==> src/rtl/bin_map_pkg.sv <==
// rtl/bin_map_pkg.sv - shared constants, state encodings and FIFO entry layout for the bin map packer
// Purpose : default geometry of the packer, derived word count, FSM state codes.
// Ports   : none (package).
package bin_map_pkg;

    localparam int WW_DEF         = 32;
    localparam int CW_DEF         = 17;
    localparam int FRAME_BITS_DEF = 4096;
    localparam int DEPTH_DEF      = 4;
    localparam int AW_DEF         = 8;

    // Number of packed words needed to hold a frame, rounding the tail word up.
    function automatic int words_for(input int frame_bits, input int ww);
        return (frame_bits + ww - 1) / ww;
    endfunction

    localparam int WORDS_PER_FRAME = words_for(FRAME_BITS_DEF, WW_DEF);

    localparam logic [1:0] S_IDLE  = 2'd0;
    localparam logic [1:0] S_PACK  = 2'd1;
    localparam logic [1:0] S_DRAIN = 2'd2;

    // Entry layout at default geometry; the top packs the same {last, addr, data} order.
    typedef struct packed {
        logic                last;
        logic [AW_DEF-1:0]   addr;
        logic [WW_DEF-1:0]   data;
    } fifo_entry_t;

endpackage

==> src/rtl/bin_word_fifo.sv <==
// rtl/bin_word_fifo.sv - synchronous first-word-fall-through FIFO for packed words
// Purpose : DEPTH-entry FWFT buffer; head entry visible on rd_data_o whenever not empty.
// Ports   : clk_i, rst_i (async high), clr_i (sync flush), wr_en_i/wr_data_i (push),
//           rd_en_i (pop head), rd_data_o (head), full_o, empty_o.
module bin_word_fifo #(
    parameter int W     = 41,
    parameter int DEPTH = 4
) (
    input  logic         clk_i,
    input  logic         rst_i,
    input  logic         clr_i,
    input  logic         wr_en_i,
    input  logic [W-1:0] wr_data_i,
    input  logic         rd_en_i,
    output logic [W-1:0] rd_data_o,
    output logic         full_o,
    output logic         empty_o
);

    localparam int PW = $clog2(DEPTH);

    logic [W-1:0]  mem [DEPTH];
    // Pointers carry one extra wrap bit to tell full from empty.
    logic [PW:0]   wr_ptr_q, rd_ptr_q;
    logic          wr_fire, rd_fire;

    assign empty_o = (wr_ptr_q == rd_ptr_q);
    assign full_o  = (wr_ptr_q[PW] != rd_ptr_q[PW]) &&
                     (wr_ptr_q[PW-1:0] == rd_ptr_q[PW-1:0]);

    assign rd_fire = rd_en_i && !empty_o && !clr_i;
    // A pop in the same cycle frees the slot, so a push into a full FIFO still lands.
    assign wr_fire = wr_en_i && (!full_o || rd_fire) && !clr_i;

    assign rd_data_o = mem[rd_ptr_q[PW-1:0]];

    always_ff @(posedge clk_i) begin
        if (wr_fire) begin
            mem[wr_ptr_q[PW-1:0]] <= wr_data_i;
        end
    end

    always_ff @(posedge clk_i or posedge rst_i) begin
        if (rst_i) begin
            wr_ptr_q <= '0;
            rd_ptr_q <= '0;
        end else if (clr_i) begin
            wr_ptr_q <= '0;
            rd_ptr_q <= '0;
        end else begin
            if (wr_fire) wr_ptr_q <= wr_ptr_q + 1'b1;
            if (rd_fire) rd_ptr_q <= rd_ptr_q + 1'b1;
        end
    end

endmodule

==> src/rtl/bin_map_packer.sv <==
// rtl/bin_map_packer.sv - packs 1-bit bin decisions LSB-first into words behind a valid/ready FIFO
// Purpose : checks bin ordering, zero-pads the frame tail word, flags last word, buffers output.
// Ports   : iCLK, iRST (async high), iCLR (sync clear), iEN/iDATA/iCNT (bin stream in),
//           oVALID/iREADY/oDATA/oADDR/oLAST (word stream out), oDONE (frame delivered pulse),
//           oERR (sticky ordering error), oOVF (sticky dropped word).
module bin_map_packer
    import bin_map_pkg::*;
#(
    parameter int WW         = WW_DEF,
    parameter int CW         = CW_DEF,
    parameter int FRAME_BITS = FRAME_BITS_DEF,
    parameter int DEPTH      = DEPTH_DEF,
    parameter int AW         = AW_DEF
) (
    input  logic          iCLK,
    input  logic          iRST,
    input  logic          iCLR,
    input  logic          iEN,
    input  logic          iDATA,
    input  logic [CW-1:0] iCNT,
    output logic          oVALID,
    input  logic          iREADY,
    output logic [WW-1:0] oDATA,
    output logic [AW-1:0] oADDR,
    output logic          oLAST,
    output logic          oDONE,
    output logic          oERR,
    output logic          oOVF
);

    localparam int            BW       = $clog2(WW);
    localparam int            EW       = 1 + AW + WW;
    localparam logic [CW-1:0] LAST_BIN = CW'(FRAME_BITS - 1);

    logic [1:0]    state_q, state_d;
    logic [CW-1:0] exp_q, exp_d;
    logic [WW-1:0] sr_q, sr_d;
    logic [BW-1:0] bpos_q, bpos_d;
    logic [AW-1:0] addr_q, addr_d;
    logic          err_q, err_d;
    logic          ovf_q, ovf_d;
    logic          lost_q, lost_d;

    logic [WW-1:0] hold_data_q;
    logic [AW-1:0] hold_addr_q;
    logic          hold_last_q;

    logic          accept, is_last_bin, complete, pop, dropped;
    logic [WW-1:0] word;
    logic [EW-1:0] wr_entry, head;
    logic          fifo_full, fifo_empty;
    logic          head_last;
    logic [AW-1:0] head_addr;
    logic [WW-1:0] head_data;

    assign accept = iEN && (((state_q == S_IDLE) && (iCNT == '0)) ||
                            ((state_q == S_PACK) && (iCNT == exp_q)));
    assign is_last_bin = (iCNT == LAST_BIN);
    // Bits above bpos_q are already zero, so the tail word comes out zero-padded.
    assign word     = sr_q | ({{(WW-1){1'b0}}, iDATA} << bpos_q);
    assign complete = accept && ((bpos_q == BW'(WW - 1)) || is_last_bin);
    assign wr_entry = {is_last_bin, addr_q, word};

    assign {head_last, head_addr, head_data} = head;

    assign pop     = !fifo_empty && iREADY && !iCLR;
    assign dropped = complete && fifo_full && !pop;

    bin_word_fifo #(
        .W     (EW),
        .DEPTH (DEPTH)
    ) u_fifo (
        .clk_i     (iCLK),
        .rst_i     (iRST),
        .clr_i     (iCLR),
        .wr_en_i   (complete),
        .wr_data_i (wr_entry),
        .rd_en_i   (pop),
        .rd_data_o (head),
        .full_o    (fifo_full),
        .empty_o   (fifo_empty)
    );

    assign oVALID = !fifo_empty;
    assign oDATA  = fifo_empty ? hold_data_q : head_data;
    assign oADDR  = fifo_empty ? hold_addr_q : head_addr;
    assign oLAST  = fifo_empty ? hold_last_q : head_last;
    assign oDONE  = pop && head_last;
    assign oERR   = err_q;
    assign oOVF   = ovf_q;

    always_comb begin
        state_d = state_q;
        exp_d   = exp_q;
        sr_d    = sr_q;
        bpos_d  = bpos_q;
        addr_d  = addr_q;
        err_d   = err_q;
        ovf_d   = ovf_q;
        lost_d  = lost_q;

        if (iEN && !accept) begin
            err_d = 1'b1;
        end

        if (accept) begin
            exp_d   = iCNT + CW'(1);
            state_d = is_last_bin ? S_DRAIN : S_PACK;
            if (complete) begin
                sr_d   = '0;
                bpos_d = '0;
                addr_d = is_last_bin ? '0 : addr_q + AW'(1);
            end else begin
                sr_d   = word;
                bpos_d = bpos_q + BW'(1);
            end
        end

        if (dropped) begin
            ovf_d = 1'b1;
            if (is_last_bin) lost_d = 1'b1;
        end

        // A dropped last word never reaches the output, so the frame ends once the
        // surviving words have drained instead of on a last-word acceptance.
        if (state_q == S_DRAIN) begin
            if (oDONE) begin
                state_d = S_IDLE;
            end else if (lost_q && fifo_empty) begin
                state_d = S_IDLE;
                lost_d  = 1'b0;
            end
        end
    end

    always_ff @(posedge iCLK or posedge iRST) begin
        if (iRST) begin
            state_q     <= S_IDLE;
            exp_q       <= '0;
            sr_q        <= '0;
            bpos_q      <= '0;
            addr_q      <= '0;
            err_q       <= 1'b0;
            ovf_q       <= 1'b0;
            lost_q      <= 1'b0;
            hold_data_q <= '0;
            hold_addr_q <= '0;
            hold_last_q <= 1'b0;
        end else if (iCLR) begin
            state_q     <= S_IDLE;
            exp_q       <= '0;
            sr_q        <= '0;
            bpos_q      <= '0;
            addr_q      <= '0;
            err_q       <= 1'b0;
            ovf_q       <= 1'b0;
            lost_q      <= 1'b0;
            hold_data_q <= '0;
            hold_addr_q <= '0;
            hold_last_q <= 1'b0;
        end else begin
            state_q <= state_d;
            exp_q   <= exp_d;
            sr_q    <= sr_d;
            bpos_q  <= bpos_d;
            addr_q  <= addr_d;
            err_q   <= err_d;
            ovf_q   <= ovf_d;
            lost_q  <= lost_d;
            // Keep the departing head so the outputs hold when the FIFO runs empty.
            if (pop) begin
                hold_data_q <= head_data;
                hold_addr_q <= head_addr;
                hold_last_q <= head_last;
            end
        end
    end

endmodule
==> config.mk <==
export PLATFORM = asap7
export DESIGN_NAME = bin_map_packer
export DESIGN_NICKNAME = d
export VERILOG_FILES = /design/src/rtl/bin_map_pkg.sv /design/src/rtl/bin_word_fifo.sv /design/src/rtl/bin_map_packer.sv
export SDC_FILE = /design/constraint.sdc
export NUM_CORES = 1
export LEC_CHECK = 0
export BUFFER_PORTS_ARGS = -buffer_cell BUFx2_ASAP7_75t_R
export CORE_AREA = 1.5 1.5 25.6 19.8
export CORNER = WC
export DETAILED_ROUTE_END_ITERATION = 16
export DIE_AREA = 0 0 27.1 21.3
export GPL_ROUTABILITY_DRIVEN = 0
export PLACE_DENSITY_LB_ADDON = 0.05
export SLEW_MARGIN = 20
export SYNTH_ARGS = -nofsm -noshare
export SYNTH_HDL_FRONTEND = slang
export SYNTH_SLANG_ARGS = --single-unit
==> constraint.sdc <==
# times in ps, capacitances in fF
create_clock -name iCLK -period 1625 [get_ports iCLK]
set_input_delay 325 -clock iCLK [delete_from_list [all_inputs] [get_ports iCLK]]
set_output_delay 325 -clock iCLK [all_outputs]
set_load 10 [all_outputs]
# --- Word level (Yosys, flattened, before mapping) ---
# Memories as Yosys holds them, arrays and structs flattened.
# Index checks and enable logic that the tools add are counted.
word_totals:
  ff_bits: 114
  ram_bits: 164
  inputBits: 23
  out_inout_bits: 45
  word_cells: 106
  n_memories: 1
classes:
  add_sub_neg: 5
  eq_ne: 8
  n_shift: 1
  muxes: 43
  bitwise: 1
  reduce_logical: 34
memory_table:
  columns: ["memory", "depth", "word_bits", "read_ports", "rd_clocked_by_memory_dff", "write_ports", "line_no", "text"]
  rows:
  - ["u_fifo.mem", 4, 41, 1, 0, 1, "bin_word_fifo.sv:22", "logic [W-1:0] mem [DEPTH];"]
ops:
  columns: ["cell", "n"]
  rows:
  - ["32-bit 2-to-1 mux", 6]
  - ["8-bit 2-to-1 mux", 7]
  - ["17-bit 2-to-1 mux", 2]
  - ["32-bit bitwise OR", 1]
  - ["1-bit by 5-bit << shifter with 32-bit output", 1]
  - ["17-bit by 1-bit adder with 17-bit output (second input constant)", 1]
  - ["17-bit by 12-bit == test with 1-bit output (second input constant)", 1]
  - ["17-bit == test", 1]
  - ["17-bit zero test", 1]
  - ["1-bit logical AND", 16]
  - ["1-bit 2-to-1 mux", 15]
  - ["5-bit 2-to-1 mux", 3]
  - ["2-bit nonzero test", 7]
  - ["2-bit 2-to-1 mux", 6]
  - ["3-bit 2-to-1 mux", 4]
  - ["8-bit by 1-bit adder with 8-bit output (second input constant)", 1]
  - ["3-bit by 1-bit adder with 3-bit output (second input constant)", 2]
  - ["5-bit by 1-bit adder with 5-bit output (second input constant)", 1]
  - ["5-bit == test (second input constant)", 1]
  - ["1-bit zero test", 5]
  - ["3-bit == test", 1]
  - ["1-bit logical OR", 3]
  - ["2-bit by 1-bit == test with 1-bit output (second input constant)", 1]
  - ["2-bit == test", 1]
  - ["other kinds (4)", 4]

# --- Logic depth before layout (Yosys ltp) ---
logic_depth:
  depth_word: 12
  mapped_depth: 10
  mapped_depth_nobuf: 7

# --- Modules after synthesis ---
# Synthesis repeated with hierarchy kept, for this count alone.
hier_totals:
  cells_unflattened: 1640
  area_unflattened_um2: 213.203
by_module_without_submodules:
  columns: ["module", "instances", "cells_per_inst", "area_per_inst_um2", "seq_area_each_um2"]
  rows:
  - ["bin_word_fifo", 1, 989, 119.673, 50.097]
  - ["bin_map_packer", 1, 651, 93.531, 40.941]

# --- Worst setup path after synthesis ---
# OpenSTA, ideal clock, no wires.
synth_path:
  path_type: "input port to output port"
  startpoint: "in iCLR"
  endpoint: "out oDONE"
  t_arrival_ps: 495.2
  required_time_ps: 1300.0
  setup_slack_ps: 804.8
  path_stages: 4
  n_path_buf: 2
  cell_sequence: "INVx1 -> BUFx2 -> AND4x1 -> BUFx2"
synth_via:
  elab_chain_cells: 3
synth_rtl:
  columns: ["item", "line_no", "text"]
  rows:
  - ["from (decl)", "bin_map_packer.sv:17", "input logic iCLR,"]
  - ["1-bit zero test", "bin_map_packer.sv:66", "assign pop = !fifo_empty && iREADY && !iCLR;"]
  - ["1-bit logical AND", "bin_map_packer.sv:66", null]
  - ["1-bit logical AND", "bin_map_packer.sv:88", "assign oDONE = pop && head_last;"]
  - ["to (decl)", "bin_map_packer.sv:26", "output logic oDONE,"]
# Every way passes these cells.

# --- Worst setup path after layout ---
layout_path:
  startpoint: "reg u_fifo.rd_ptr_q[0]"
  endpoint: "out oDATA[13]"
layout_via:
  elab_chain_cells: 2
  elab_cells_between_ends: 3
  classes_between: "1 x eq/ne; 1 x mux; 1 x memory"
layout_rtl:
  columns: ["item", "line_no", "text"]
  rows:
  - ["from (decl)", "bin_word_fifo.sv:24", "logic [PW:0] wr_ptr_q, rd_ptr_q;"]
  - ["from (signal assigned)", "bin_word_fifo.sv:52", "if (rd_fire) rd_ptr_q <= rd_ptr_q + 1'b1;"]
  - ["memory read 4 x 41 bit or 3-bit == test (tied branches)", null, null]
  - ["32-bit 2-to-1 mux (*)", "bin_map_packer.sv:85", "assign oDATA = fifo_empty ? hold_data_q : head_data;"]
  - ["to (decl)", "bin_map_packer.sv:23", "output logic [WW-1:0] oDATA,"]
# Mark *: on every way between the ends. The rest lies on a longest branch, timed or not.

==> qor.csv <==
metric;value;unit
CTS H-tree depth;1;
vias in the first global route;12600;
synthesis-to-finish area growth;3.81;%
clock transition at the registers of the reported paths;26;ps
PD cells;1170;nW/µm²
RSZ-0062 raised after global routing;no;
Yosys reg bits;278;
status;complete, no violations;
global-route wire length before repair;7170;µm
num rows;67;
r2r setup slk;743;ps
DP Cell Count;1799;
post-route clock period utilization;68.3;%
Worst-Margin Slew;279;ps
Final Power;263;µW
Worst setup EP type;output pin;
Lkg Pwr;2970;nW
Buffers & Inverters on Critical Path;3;
Hold Slack;78.5;ps
DR WL/cell;2.55;µm
Synthesis Warnings;1;
Via Count;14400;
post-synthesis cell count;1671;
DP HPWL;2930;µm
setup TNS;0;ps
post-cts resize count;0;
critical path class;reg2out;
max-slew violations;0;
family with the most delay on the worst path;buffers and inverters;
Worst EP arrival;784;ps
Hold Vio Cnt, Final;0;
Root Buffer;BUFx8;
Post-Route Skew;13.3;ps
post-route ant nets;0;
Max VDD drop;0.845;mV
critical-path cell list;BUFx3 -> XOR2x2 -> NOR3x1 -> BUFx5 -> OA21x2 -> BUFx2;
final worst slack;516;ps
area post-placement;217;µm²
most common cell after layout, fill and taps aside;INVx1;
I/O pins;68;
synth unique cells;36;
Avg Vias per Cell;7.87;
post-layout util;51.4;%
pre-CTS setup slack;498;ps
DRT iter0 DRCs;376;
die area;577;µm²
CP Launch Type;register;
setup repair bufs after CTS;0;
# port buffers;67;
clock tree buffer depth;3;
number of setup violations in the final report;0;
commonest cells after routing, fill and taps aside;182 x INVx1, 175 x AO21x1, 164 x DFFHQNx1, 161 x OA21x2, 158 x NAND2x1;
WP data required;1300;ps
global-route usage over all layers;9.55;%
worst skew pair latency;125;ps
worst relative slew slack;12.9;%
post-synthesis instance area;216;µm²
First-pass DRT Iterations;4;
syn avg cell area;0.129;µm²
Fmax;902;MHz
final instance area;224;µm²
layout cell share with drive strength beyond 1;28.3;%
delay of the slowest critical-path stage;113;ps
# DRC;0;
final wirelength;4670;µm
Crit-path slowest cell;BUFx3;
Congestion Overflow GR;0;
Starting Density;49.5;%
CTS buffer count;17;
Die X;27.1;µm
Max-Cap Viols;0;
Hold Crit Class;reg2reg;
hold_buf cts;0;
CTS sink count;278;
largest net degree at the start of global routing;104;
Finished Layout Cells;1833;
fin crit period;1109;ps
crit-path max FO;57;
Die H;21.3;µm
ant diodes;0;
final net count;1711;
Core Box Area;436;µm²
CTS tree;built;
sequential share of the synthesized area;42.2;%
## per-layer routing
metal	wire length, µm	part of all wire [%]	GRT usage [%]	vias up
M7	0	0	0	-
M6	0	0	0	0
M5	87	1.9	1.17	0
M4	339	7.3	1.75	78
M3	2110	45	17.9	676
M2	2130	46	25.8	8210
M1	-	-	-	5463
## registers in the layout (all words and copies together) (netlist names)
name             cells
hold_data_q         32
u_fifo.wr_ptr_q      3
u_fifo.mem         164
hold_last_q          1
sr_q                32
hold_addr_q          8
oERR                 1
addr_q               8
exp_q               17
state_q              2
bpos_q               5
oOVF                 1
lost_q               1
u_fifo.rd_ptr_q      3
## cells by family after synthesis
logic type	count (synthesis)	share of synthesized area (%)
xor gates and xnor gates	37	2.75
DFF	278	42.2
AOI/OAI and AO/OA	574	27.8
buffers and inverters	399	11.2
and+or+nand+nor	382	16.0
other	1	0.0203
## power breakdown
group,internal [mW],switching [mW]
registers,0.129,0.0000102
logic,0.00263,0.00641
clock network,0.0650,0.0563
total,0.197,0.0628
## Yosys cell counts, drive strengths merged
cell type  count  share of area (%)
DFFASRHQN    114                 20
OR2            3               0.12
AND4          12               0.57
OR5            2               0.11
DFFHQN       164                 22
AO31           1               0.11
NAND3          1              0.074
AOI21         89                4.8
INV          185                3.7
OA22           1              0.068
AO21         175                7.1
AO22           2               0.12
AO33           1              0.068
NAND2        158                6.4
OR4           12               0.57
OA211        130                7.0
XNOR2         32                2.4
OAI21          7               0.38
OA21         161                7.6
NOR3           4               0.30
AOI221         1              0.095
BUF          214                7.5
OA31           1               0.10
AO32           1              0.054
AND3         101                4.1
NOR2          53                2.1
AO221          1              0.068
TIEHI          1              0.020
AND2          12               0.49
OR3           16               0.65
OAI22          3               0.20
AND5           8               0.51
XOR2           5               0.37
## final timing paths
kind	start	end	cells past startpoint
min in group asynchronous	iRST	sr_q[10]	2
worst min register to register	u_fifo.mem[1][39]	u_fifo.mem[1][39]	1
max in group asynchronous	iRST	hold_addr_q[6]	3
worst min-delay path	u_fifo.mem[1][39]	u_fifo.mem[1][39]	1
worst max-delay path	u_fifo.rd_ptr_q[0]	oDATA[13]	6
worst max register to register	bpos_q[0]	u_fifo.mem[1][35]	8
## area by class of cell
type / instances / area (µm²)
clock inverter: 3 / 0.321
timing repair buffer: 99 / 8.59
clock buffer: 27 / 6.49
multi-input combinational: 993 / 101
sequential: 278 / 91.0
tap: 134 / 3.91
fill: 2285 / 212
tie: 114 / 4.99
inverter: 185 / 8.18
## worst register-to-register path: cells and delay by family (launching register included)
| family | cells | stage delay (ps) |
|---|---|---|
| AND/OR/NAND/NOR | 4 | 340 |
| AO/OA/AOI/OAI | 2 | 164 |
| flip-flops | 1 | 133 |
| buffers and inverters | 2 | 216 |
(Power assumes the default switching activity.)
